### src/rtl/muldiv_unit.sv
// Iterative multiply/divide unit beside the EX-stage ALU: shift-add multiply and
// restoring divide over WIDTH steps, then one sign-fix step, with double-width results.
module muldiv_unit #(
    parameter  int WIDTH = 16,
    localparam int CNT_W = $clog2(WIDTH + 1)
) (
    input  logic             clk,
    input  logic             reset,
    input  logic             start,
    input  logic [1:0]       op,
    input  logic             flush,
    input  logic [WIDTH-1:0] operand_a,
    input  logic [WIDTH-1:0] operand_b,
    output logic             busy,
    output logic             done,
    output logic [WIDTH-1:0] result_lo,
    output logic [WIDTH-1:0] result_hi,
    output logic             div_by_zero,
    output logic [1:0]       state_dbg
);
    // Handshake: start is taken only in IDLE or DONE (and not under flush); busy is
    // high through CALC and FIX; done pulses for one cycle when the results update.
    typedef enum logic [1:0] {IDLE = 2'd0, CALC = 2'd1, FIX = 2'd2, DONE = 2'd3} state_t;

    state_t                 state, next_state;
    logic [CNT_W-1:0]       cnt;
    logic [1:0]             op_q;
    logic [WIDTH-1:0]       a_raw, mag_a, mag_b;
    logic [2*WIDTH-1:0]     p, p_step;
    logic                   neg_lo, neg_hi, b_zero;
    logic                   accept;
    logic                   sign_a, sign_b;
    logic [WIDTH:0]         add_sum, div_shift, div_diff;
    logic                   div_ge;
    logic [2*WIDTH-1:0]     prod_fix;
    logic [WIDTH-1:0]       quo_fix, rem_fix;

    assign accept = (state == IDLE || state == DONE) && start && !flush;
    assign sign_a = op[0] & operand_a[WIDTH-1];
    assign sign_b = op[0] & operand_b[WIDTH-1];

    // One iteration: hi half is the running partial product / remainder.
    always_comb begin
        add_sum   = {1'b0, p[2*WIDTH-1:WIDTH]} + (p[0] ? {1'b0, mag_a} : '0);
        div_shift = {p[2*WIDTH-1:WIDTH], p[WIDTH-1]};
        div_diff  = div_shift - {1'b0, mag_b};
        div_ge    = (div_shift >= {1'b0, mag_b});
        if (op_q[1])
            p_step = {(div_ge ? div_diff[WIDTH-1:0] : div_shift[WIDTH-1:0]), p[WIDTH-2:0], div_ge};
        else
            p_step = {add_sum, p[WIDTH-1:1]};
        prod_fix = neg_lo ? -p : p;
        quo_fix  = neg_lo ? -p[WIDTH-1:0] : p[WIDTH-1:0];
        rem_fix  = neg_hi ? -p[2*WIDTH-1:WIDTH] : p[2*WIDTH-1:WIDTH];
    end

    always_ff @(posedge clk or posedge reset) begin
        if (reset) state <= IDLE;
        else       state <= next_state;
    end

    always_comb begin
        next_state = state;
        case (state)
            IDLE, DONE: next_state = accept ? CALC : IDLE;
            CALC: begin
                if (flush)                          next_state = IDLE;
                else if (cnt == CNT_W'(WIDTH - 1))  next_state = FIX;
                else                                next_state = CALC;
            end
            FIX:     next_state = flush ? IDLE : DONE;
            default: next_state = IDLE;
        endcase
    end

    always_comb begin
        busy      = (state == CALC) || (state == FIX);
        done      = (state == DONE);
        state_dbg = state;
    end

    always_ff @(posedge clk or posedge reset) begin
        if (reset) begin
            cnt         <= '0;
            op_q        <= '0;
            a_raw       <= '0;
            mag_a       <= '0;
            mag_b       <= '0;
            p           <= '0;
            neg_lo      <= 1'b0;
            neg_hi      <= 1'b0;
            b_zero      <= 1'b0;
            result_lo   <= '0;
            result_hi   <= '0;
            div_by_zero <= 1'b0;
        end else begin
            if (accept) begin
                cnt    <= '0;
                op_q   <= op;
                a_raw  <= operand_a;
                mag_a  <= sign_a ? -operand_a : operand_a;
                mag_b  <= sign_b ? -operand_b : operand_b;
                neg_lo <= sign_a ^ sign_b;
                neg_hi <= op[1] ? sign_a : (sign_a ^ sign_b);
                b_zero <= (operand_b == '0);
                // Multiply seeds the low half with the multiplier, divide with the dividend.
                p      <= {{WIDTH{1'b0}}, (op[1] ? (sign_a ? -operand_a : operand_a)
                                                 : (sign_b ? -operand_b : operand_b))};
            end else if (state == CALC) begin
                cnt <= cnt + 1'b1;
                p   <= p_step;
            end else if (state == FIX && !flush) begin
                if (op_q[1] && b_zero) begin
                    result_lo   <= '1;
                    result_hi   <= a_raw;
                    div_by_zero <= 1'b1;
                end else if (op_q[1]) begin
                    result_lo   <= quo_fix;
                    result_hi   <= rem_fix;
                    div_by_zero <= 1'b0;
                end else begin
                    result_lo   <= prod_fix[WIDTH-1:0];
                    result_hi   <= prod_fix[2*WIDTH-1:WIDTH];
                    div_by_zero <= 1'b0;
                end
            end
        end
    end
endmodule
### config.mk
export PLATFORM = asap7
export DESIGN_NAME = muldiv_unit
export DESIGN_NICKNAME = d
export VERILOG_FILES = /design/src/rtl/muldiv_unit.sv
export SDC_FILE = /design/constraint.sdc
export NUM_CORES = 1
export LEC_CHECK = 0
export BUFFER_PORTS_ARGS = -buffer_cell BUFx2_ASAP7_75t_R
export CAP_MARGIN = 20
export CORE_MARGIN = 1.2
export CORE_UTILIZATION = 56
export CORNER = TC
export DETAILED_ROUTE_END_ITERATION = 12
export MAX_ROUTING_LAYER = M5
export PLACE_DENSITY = 0.79
export SETUP_SLACK_MARGIN = 20.0
export SYNTH_ARGS = -nofsm -noshare
export SYNTH_HDL_FRONTEND = slang
export SYNTH_SLANG_ARGS = --single-unit
### constraint.sdc
# times in ps, capacitances in fF
create_clock -name clk -period 500 [get_ports clk]
set_input_delay 50 -clock clk [delete_from_list [all_inputs] [get_ports clk]]
set_output_delay 50 -clock clk [all_outputs]
set_load 1 [all_outputs]
==> results.json, run 1 <==
{
  "fp.coreArea_sq_um": 256,
  "ys_warn_count": 1,
  "portBuffers": 74,
  "core.rowCount": 59,
  "timing.fmax_ghz": 2.21,
  "grt_pass1_wl_um": 5230,
  "routed_wl_um": 3430,
  "syn_to_final_growth_pct": 12.2,
  "clock_latency_ps": 87,
  "drc": 0,
  "worstPathArrival_ps": 518,
  "ys_seq_area_share_pct": 31.9,
  "stdcell_area_sq_um": 164,
  "final.setup.tns_ps": 0,
  "die-area_sq_um": 344,
  "slowest_stage": "DFFASRHQNx1",
  "netlist_area_sq_um": 146,
  "io_pins": 75,
  "routed.top_layer": "M5",
  "yosysTopAreaCellShare_pct": 31.9,
  "mostFrequentLayoutCells": "123 x DFFASRHQNx1, 123 x TIEHIx1, 100 x XNOR2x2",
  "synth_adder_area_share_pct": 1.45,
  "routedWlPerCell_um": 2.45,
  "initial_core_util_pct": 57.0,
  "synth_cells": 1087,
  "hold_violations": 0,
  "synth_area_leaders": "DFFASRHQNx1 32%, XNOR2x2 11%, OA21x2 5.8%",
  "power.leakage_nw": 123,
  "powerDensity_nw_per_um2": 10200,
  "end_kind": "flip-flop",
  "rr_worst_depth": 12,
  "drt-m2-wl_um": 1210,
  "diodes": 0,
  "crit_required_ps": 565,
  "syn_avg_cell_area_sq_um": 0.134,
  "grt_max_degree": 66,
  "firstDrtPassIters": 4,
  "synth_comb_area_leader": "compound AO/OA/AOI/OAI gates",
  "finalCritPeriodShare_pct": 90.6,
  "yosysTopAreaCell": "DFFASRHQNx1",
  "viasPerCell": 7.94,
  "hold_slack_ps": 8.47,
  "min-delay-path-class": "in -> reg",
  "yosysUniqueCellTypes": 46,
  "cap_violations": 0,
  "worst_pin_slew_ps": 223,
  "synth_flop_cell": "DFFASRHQNx1",
  "rsz0062_at_grt": "no",
  "crit_cells": 12,
  "fin_cells": 1403,
  "cp_num_buf_inv": 1,
  "synthSimpleGateAreaFrac_pct": 20.8,
  "worstPathCellList": "BUFx6f, NOR2x1, FAx1, OR2x2, MAJx2, OA21x2, OA31x2, OAI21x1, AO32x1, XOR2x2, AND2x2, OR4x1",
  "status": "completed",
  "layout-drive-gt1-share_pct": 41.2,
  "placed_cell_area_sq_um": 157,
  "place_inst": 1353,
  "cts-root-buf": "BUFx4",
  "fin_crit_ps": 453,
  "synth_xor_xnor_area_share_pct": 13.3,
  "cts.path.max_buffers": 2,
  "die_w_um": 18.6,
  "grt_overflow": 0,
  "drv_slew": 0,
  "grt_pass1_vias": 9757,
  "clock_sinks": 123,
  "fin_skew_ps": 8.74,
  "critical_path.top_delay_family": "compound AO/OA/AOI/OAI gates",
  "start_kind": "flip-flop",
  "cts_max_level": 4,
  "min_path_cells": 3,
  "synth-seq-cells": 123,
  "first_iter_violations": 362,
  "layout.nets": 1313,
  "power.total_mw": 1.68,
  "cts_made_buffers": 17,
  "clkTransAtPathRegs_ps": 16,
  "ant_nets": 0,
  "async_reset_ff_share_pct": 100,
  "m3_length_um": 1700,
  "max_slew_margin_pct": 30.3,
  "cts_tree": "done",
  "vias": 11100,
  "cp_slowest_stage_delay_ps": 88,
  "synth_compound_area_share_pct": 25.7,
  "dp_hpwl_um": 2580,
  "vdd_ir_drop_max_mv": 4.40,
  "finalSetupViolations": 0,
  "gp_congestion": 0.679,
  "route.m4.wl_um": 450,
  "die_y_um": 18.6,
  "path_class": "reg -> reg",
  "grt_use_total_pct": 15.5,
  "crit_fanout": 29
}
-- cell usage after synthesis, drive strengths merged, types with 12 or more instances --
library cell	instances
AND2	66
AND3	37
AND4	12
AO21	90
AO221	12
AO32	18
AOI21	45
AOI22	16
BUF	79
DFFASRHQN	123
INV	85
MAJ	13
NAND2	55
NOR2	40
OA21	83
OA211	37
OR2	39
OR3	42
OR4	14
XNOR2	104
XOR2	17
-- tightest hold or removal path: cells and delay by family --
family	cells	cell delay (ps)
compound gates	1	11
xor+xnor	1	30
buf+inv	1	17
-- through the flow --
step | util, % | setup WS, ps
CTS | 64.0 | 45.7
global placement | 61.3 | 58.2
finish | 64.0 | 46.9
floorplan | - | 21.9
global route | 64.0 | 36.5
detailed placement | 61.3 | 52.7
-- report_power, final --
group	switching (mW)	internal [mW]	leakage, nW
Combinational	0.434	0.504	93.9
Clock	0.145	0.156	6.75
Sequential	0.102	0.335	22.6
Total	0.681	0.996	123
-- metal layers --
metal	GRT usage, %	vias to the layer above
M4	3.05	76
M5	2.28	0
M2	28.7	6154
M1	-	4027
M6	-	0
M7	-	-
M3	24.0	876
-- cell type report --
| cell class | instances | area [sq um] |
|---|---|---|
| Timing Repair Buffer | 124 | 9.84 |
| Sequential cell | 123 | 46.6 |
| Tap cell | 118 | 3.44 |
| Clock buffer | 17 | 3.37 |
| Clock inverter | 14 | 2.04 |
| Fill cell | 1294 | 92.3 |
| Inverter | 85 | 3.78 |
| Multi-Input combinational cell | 799 | 89.5 |
| Tie cell | 123 | 5.38 |
-- flip-flops by register name (all words and copies together) (netlist names), 2 cells and up --
| name | count |
|---|---|
| p | 32 |
| a_raw | 16 |
| mag_b | 16 |
| result_hi | 16 |
| result_lo | 16 |
| mag_a | 15 |
| cnt | 5 |
| state_dbg | 2 |
-- kinds of logic (layout without fill, tap and decap cells) --
logic type                 Yosys count  count (layout)
DFF                                123             123
adders and majority gates           15              15
and+or+nand+nor                    327             327
xor gates and xnor gates           121             121
buffers and inverters              164             240
AOI/OAI and AO/OA                  336             336
other                                1             123
-- path summary, 6_finish.rpt --
kind,start,to,slack (ps)
min reg2reg,result_lo[15],result_lo[15],57
min,operand_b[10],mag_b[10],8
max reg2reg,p[0],p[29],47
min in group asynchronous,reset,result_lo[0],12
max,p[0],p[29],47
max in group asynchronous,reset,mag_b[11],328
-- repair_timing --
item                                    4_1_cts  5_1_grt
endpoints found under the setup margin        0        0
gates resized for setup                       0        0
endpoints found under the hold margin        17        3
hold buffers                                 18        1
setup buffers                                 0        0
Power figures use the tool's default switching activity.
==> run 2: changes to the inputs <==
- CORE_UTILIZATION: 56 -> 63
- CTS_BUF_LIST: not set -> BUFx8_ASAP7_75t_R
- PLACE_DENSITY: 0.79 -> 0.91
- clock period: 500 -> 510 ps (I/O delays scaled with it)
==> results.json, run 2 (synthesis results as in run 1) <==
{
  "finalSetupViolations": 0,
  "finalCritPeriodShare_pct": 89.3,
  "internal-power_mw": 0.966,
  "clock_latency_ps": 65,
  "vdd_ir_drop_max_mv": 3.74,
  "cts_made_buffers": 17,
  "first_iter_violations": 377,
  "p_sw_share_pct": 40.2,
  "pwr-share-clk_pct": 16.9,
  "cts-root-buf": "BUFx8",
  "worstPathArrival_ps": 511,
  "fin_crit_ps": 456,
  "fin_skew_ps": 5.03,
  "crit_fanout": 23,
  "clkTransAtPathRegs_ps": 18,
  "final.setup.tns_ps": 0,
  "power.leakage_nw": 121,
  "rsz0062_at_grt": "no",
  "powerDensity_nw_per_um2": 10000,
  "grt_overflow": 0,
  "start_kind": "flip-flop",
  "viasPerCell": 8.15,
  "cts_setup_buffers": 0,
  "syn_to_final_growth_pct": 10.5,
  "fin_util_pct": 71.7,
  "drc": 0,
  "status": "completed",
  "clock_sinks": 123,
  "routed_wl_um": 3400,
  "die-area_sq_um": 311,
  "layout-drive-gt1-share_pct": 40.5,
  "grt_pass1_wl_um": 5200,
  "cts_tree": "done",
  "max_slew_margin_pct": 32.4,
  "largest_reg_flops": 32,
  "ff2ff_setup_slack_ps": 54,
  "dp_hpwl_um": 2530,
  "grt_max_degree": 65,
  "grt_use_total_pct": 17.3,
  "crit_required_ps": 566,
  "timing.fmax_ghz": 2.19,
  "vias": 11200,
  "die_y_um": 17.6,
  "ant_nets": 0,
  "seqPwrFrac_pct": 26.3,
  "setup_ws_ps": 54.4,
  "portBuffers": 74,
  "worst_pin_slew_ps": 216,
  "p_sw_mw": 0.650,
  "cts_max_level": 4,
  "cap_violations": 0,
  "initial_core_util_pct": 64.9,
  "grt_pass1_vias": 9811,
  "io_pins": 75,
  "cts.path.max_buffers": 2,
  "min-delay-path-class": "in -> async",
  "die_w_um": 17.6,
  "gp_congestion": 0.688,
  "path_class": "reg -> reg",
  "diodes": 0,
  "firstDrtPassIters": 4,
  "drv_slew": 0,
  "combPwrFrac_pct": 56.9,
  "mostFrequentLayoutCells": "123 x DFFASRHQNx1, 123 x TIEHIx1, 100 x XNOR2x2",
  "top_register": "p",
  "core.rowCount": 55,
  "routedWlPerCell_um": 2.47,
  "dp_slack_ps": 68.4,
  "hold_violations": 0,
  "end_kind": "flip-flop",
  "n_fill_cell": 1006,
  "layout.nets": 1295,
  "fp.coreArea_sq_um": 225
}
-- run 2: final timing paths --
check / startpoint / to / depth (start not counted)
worst max-delay path: p[0] / p[29] / 11
worst min-delay path: reset / state_dbg[1] / 2
worst max register to register: p[0] / p[29] / 11
worst min register to register: result_lo[6] / result_lo[6] / 1
max in group asynchronous: reset / result_hi[12] / 3
min in group clk: operand_a[9] / a_raw[9] / 2
-- run 2: cell type report --
cell class                 instances  area (sq um)  area share, %
multi-input combinational        799          89.5           55.4
sequential                       123          46.6           28.9
timing repair buffer             106          8.35           5.17
tie                              123          5.38           3.33
inverter                          85          3.78           2.34
clock buffer                      20          3.50           2.17
tap                              110          3.21           1.99
clock inverter                    12          1.09          0.677
-- run 2: through the flow --
step	std cells	hold WS, ps	cell area, sq um	power (mW)
after floorplan	1209	47.9	152	1.24
after global placement	1345	56.7	157	1.32
after detailed placement	1345	57.2	157	1.33
after CTS	1377	0.258	161	1.60
after global routing	1378	12.5	161	1.66
final	1378	15.3	161	1.62
-- run 2: layer usage --
layer	track usage [%]	vias up	part of all wire, %	wire (um)
M1	-	3992	-	-
M2	30.7	6075	31	1050
M3	27.1	1050	50	1710
M4	4.14	109	16	548
M5	2.89	0	2.7	93
M6	-	0	0	0
M7	-	-	0	0
-- run 2: critical path, stage by stage, from the launching register on --
cell	delay (ps)
DFFASRHQNx1	89
BUFx6f	41
BUFx3	44
OR2x2	34
OA33x2	41
AO32x1	33
OA22x2	29
OAI21x1	12
AO32x1	36
XOR2x2	29
AND2x2	19
OR4x1	32
-- run 2: timing repair --
action / 4_1_cts / 5_1_grt
hold buffers: 0 / 1
resized for setup: 0 / 0
hold endpoints to repair: 0 / 1
-- run 2: power by group through the flow --
| stage | clock network, mW | logic (mW) | registers [mW] |
|---|---|---|---|
| 6_report | 0.272 | 0.919 | 0.424 |
| 5_1_grt | 0.281 | 0.948 | 0.428 |
| 4_1_cts | 0.271 | 0.906 | 0.422 |
| 3_5_place_dp | 0 | 0.902 | 0.428 |
| 3_3_place_gp | 0 | 0.895 | 0.426 |
| 2_1_floorplan | 0 | 0.852 | 0.391 |
==> run 3: changes to the inputs <==
- MAX_ROUTING_LAYER: M5 -> not set
- PLACE_DENSITY: 0.91 -> 0.84
==> results.json, run 3 (synthesis results as in run 1) <==
{
  "status": "completed",
  "power.leakage_nw": 122,
  "io_pins": 75,
  "rr_worst_depth": 12,
  "gp_congestion": 0.635,
  "route.m4.wl_um": 491,
  "clock_latency_ps": 65,
  "cts_made_buffers": 17,
  "drv_slew": 0,
  "start_kind": "flip-flop",
  "max_slew_margin_pct": 44.9,
  "slowest_stage": "DFFASRHQNx1",
  "fin_crit_ps": 448,
  "cts-root-buf": "BUFx8",
  "worst_pin_slew_ps": 176,
  "drt-m2-wl_um": 1080,
  "crit_path_start": "p[0]",
  "fin_util_pct": 71.9,
  "min_path_cells": 2,
  "hold_violations": 0,
  "routedWlPerCell_um": 2.46,
  "largest_reg_flops": 32,
  "fp.coreArea_sq_um": 225,
  "grt_use_total_pct": 13.3,
  "worstPathCellList": "BUFx6f, NOR2x1, FAx1, OR2x2, MAJx2, OA21x2, OA31x2, OAI21x1, AO32x1, XOR2x2, AND2x2, OR4x1",
  "first_iter_violations": 397,
  "finalSetupViolations": 0,
  "hold_slack_ps": 2.13,
  "grt_pass1_vias": 9804,
  "cp_num_buf_inv": 1,
  "clock_sinks": 123,
  "routed_wl_um": 3390,
  "final.setup.tns_ps": 0,
  "diodes": 0,
  "worstPathArrival_ps": 493,
  "cp_slowest_stage_delay_ps": 90,
  "crit_fanout": 19,
  "reg2reg_from": "p[0]",
  "path_class": "reg -> reg",
  "mostFrequentLayoutCells": "123 x DFFASRHQNx1, 123 x TIEHIx1, 100 x XNOR2x2",
  "timing.fmax_ghz": 2.23,
  "initial_core_util_pct": 64.9,
  "fin_skew_ps": 6.56,
  "cap_violations": 0,
  "drc": 0,
  "r2r-end": "p[29]",
  "min-delay-path-class": "in -> reg",
  "finalCritPeriodShare_pct": 87.9,
  "power.total_mw": 1.60,
  "setup_ws_ps": 61.8,
  "placed_cell_area_sq_um": 157,
  "die_w_um": 17.6,
  "vdd_ir_drop_max_mv": 4.48,
  "rsz0062_at_grt": "no",
  "layout-drive-gt1-share_pct": 40.6,
  "clkTransAtPathRegs_ps": 18,
  "cts_resized": 0,
  "die-area_sq_um": 311,
  "dp_slack_ps": 67.4,
  "cts_max_level": 4,
  "grt_max_degree": 77,
  "critical_path.top_delay_family": "compound AO/OA/AOI/OAI gates",
  "cts.path.max_buffers": 2,
  "n_fill_cell": 1160,
  "dp_hpwl_um": 2550,
  "place_inst": 1345,
  "die_y_um": 17.6,
  "cts_tree": "done",
  "m3_length_um": 1760,
  "crit_end": "p[29]",
  "crit_cells": 12,
  "viasPerCell": 8.10,
  "syn_to_final_growth_pct": 10.9,
  "firstDrtPassIters": 4,
  "portBuffers": 74,
  "top_register": "p",
  "vias": 11200,
  "core.rowCount": 55,
  "end_kind": "flip-flop",
  "ff2ff_setup_slack_ps": 62,
  "powerDensity_nw_per_um2": 9900,
  "fin_cells": 1380,
  "layout.nets": 1297,
  "crit_required_ps": 555,
  "grt_pass1_wl_um": 5240,
  "grt_overflow": 0,
  "stdcell_area_sq_um": 162,
  "ant_nets": 0
}
==> run 3: cell count changes in the layout (fill, tap and decap cells not counted), sizes merged <==
cell / before / now
INV: 97 / 99
==> run 3: repair_timing <==
action	in CTS	in global routing
endpoints found under the hold margin	0	5
hold buffers	0	1
setup buffers	0	0
==> run 3: cell type report <==
class	count	area (sq um)	area share, %
multi-input combinational	799	89.5	55.2
sequential	123	46.6	28.8
timing repair buffer	108	9.23	5.69
clock buffer	18	3.15	1.94
inverter	85	3.78	2.33
tie	123	5.38	3.32
clock inverter	14	1.18	0.729
tap	110	3.21	1.98
==> run 3: routing by layer <==
metal  vias up  part of all wire (%)  GRT usage [%]
M4          77                    14           3.40
M1        3995                     -              -
M2        6147                    32           31.2
M3         958                    52           27.7
M5           6                   1.9           2.47
M6           0                 0.029              0
M7           -                     0              0
==> run 3: worst min-delay path by stage <==
stage,start,slack [ps],endpoint
floorplan,flush,48,state_dbg[1]
global placement,result_lo[3],57,result_lo[3]
detailed placement,result_lo[3],57,result_lo[3]
CTS,flush,1,state_dbg[1]
global route,flush,0.4,state_dbg[1]
finish,flush,2,state_dbg[1]
==> run 3: where the power goes <==
| part | switching [mW] | internal (mW) |
|---|---|---|
| logic | 0.427 | 0.494 |
| clock network | 0.128 | 0.132 |
| registers | 0.0946 | 0.328 |
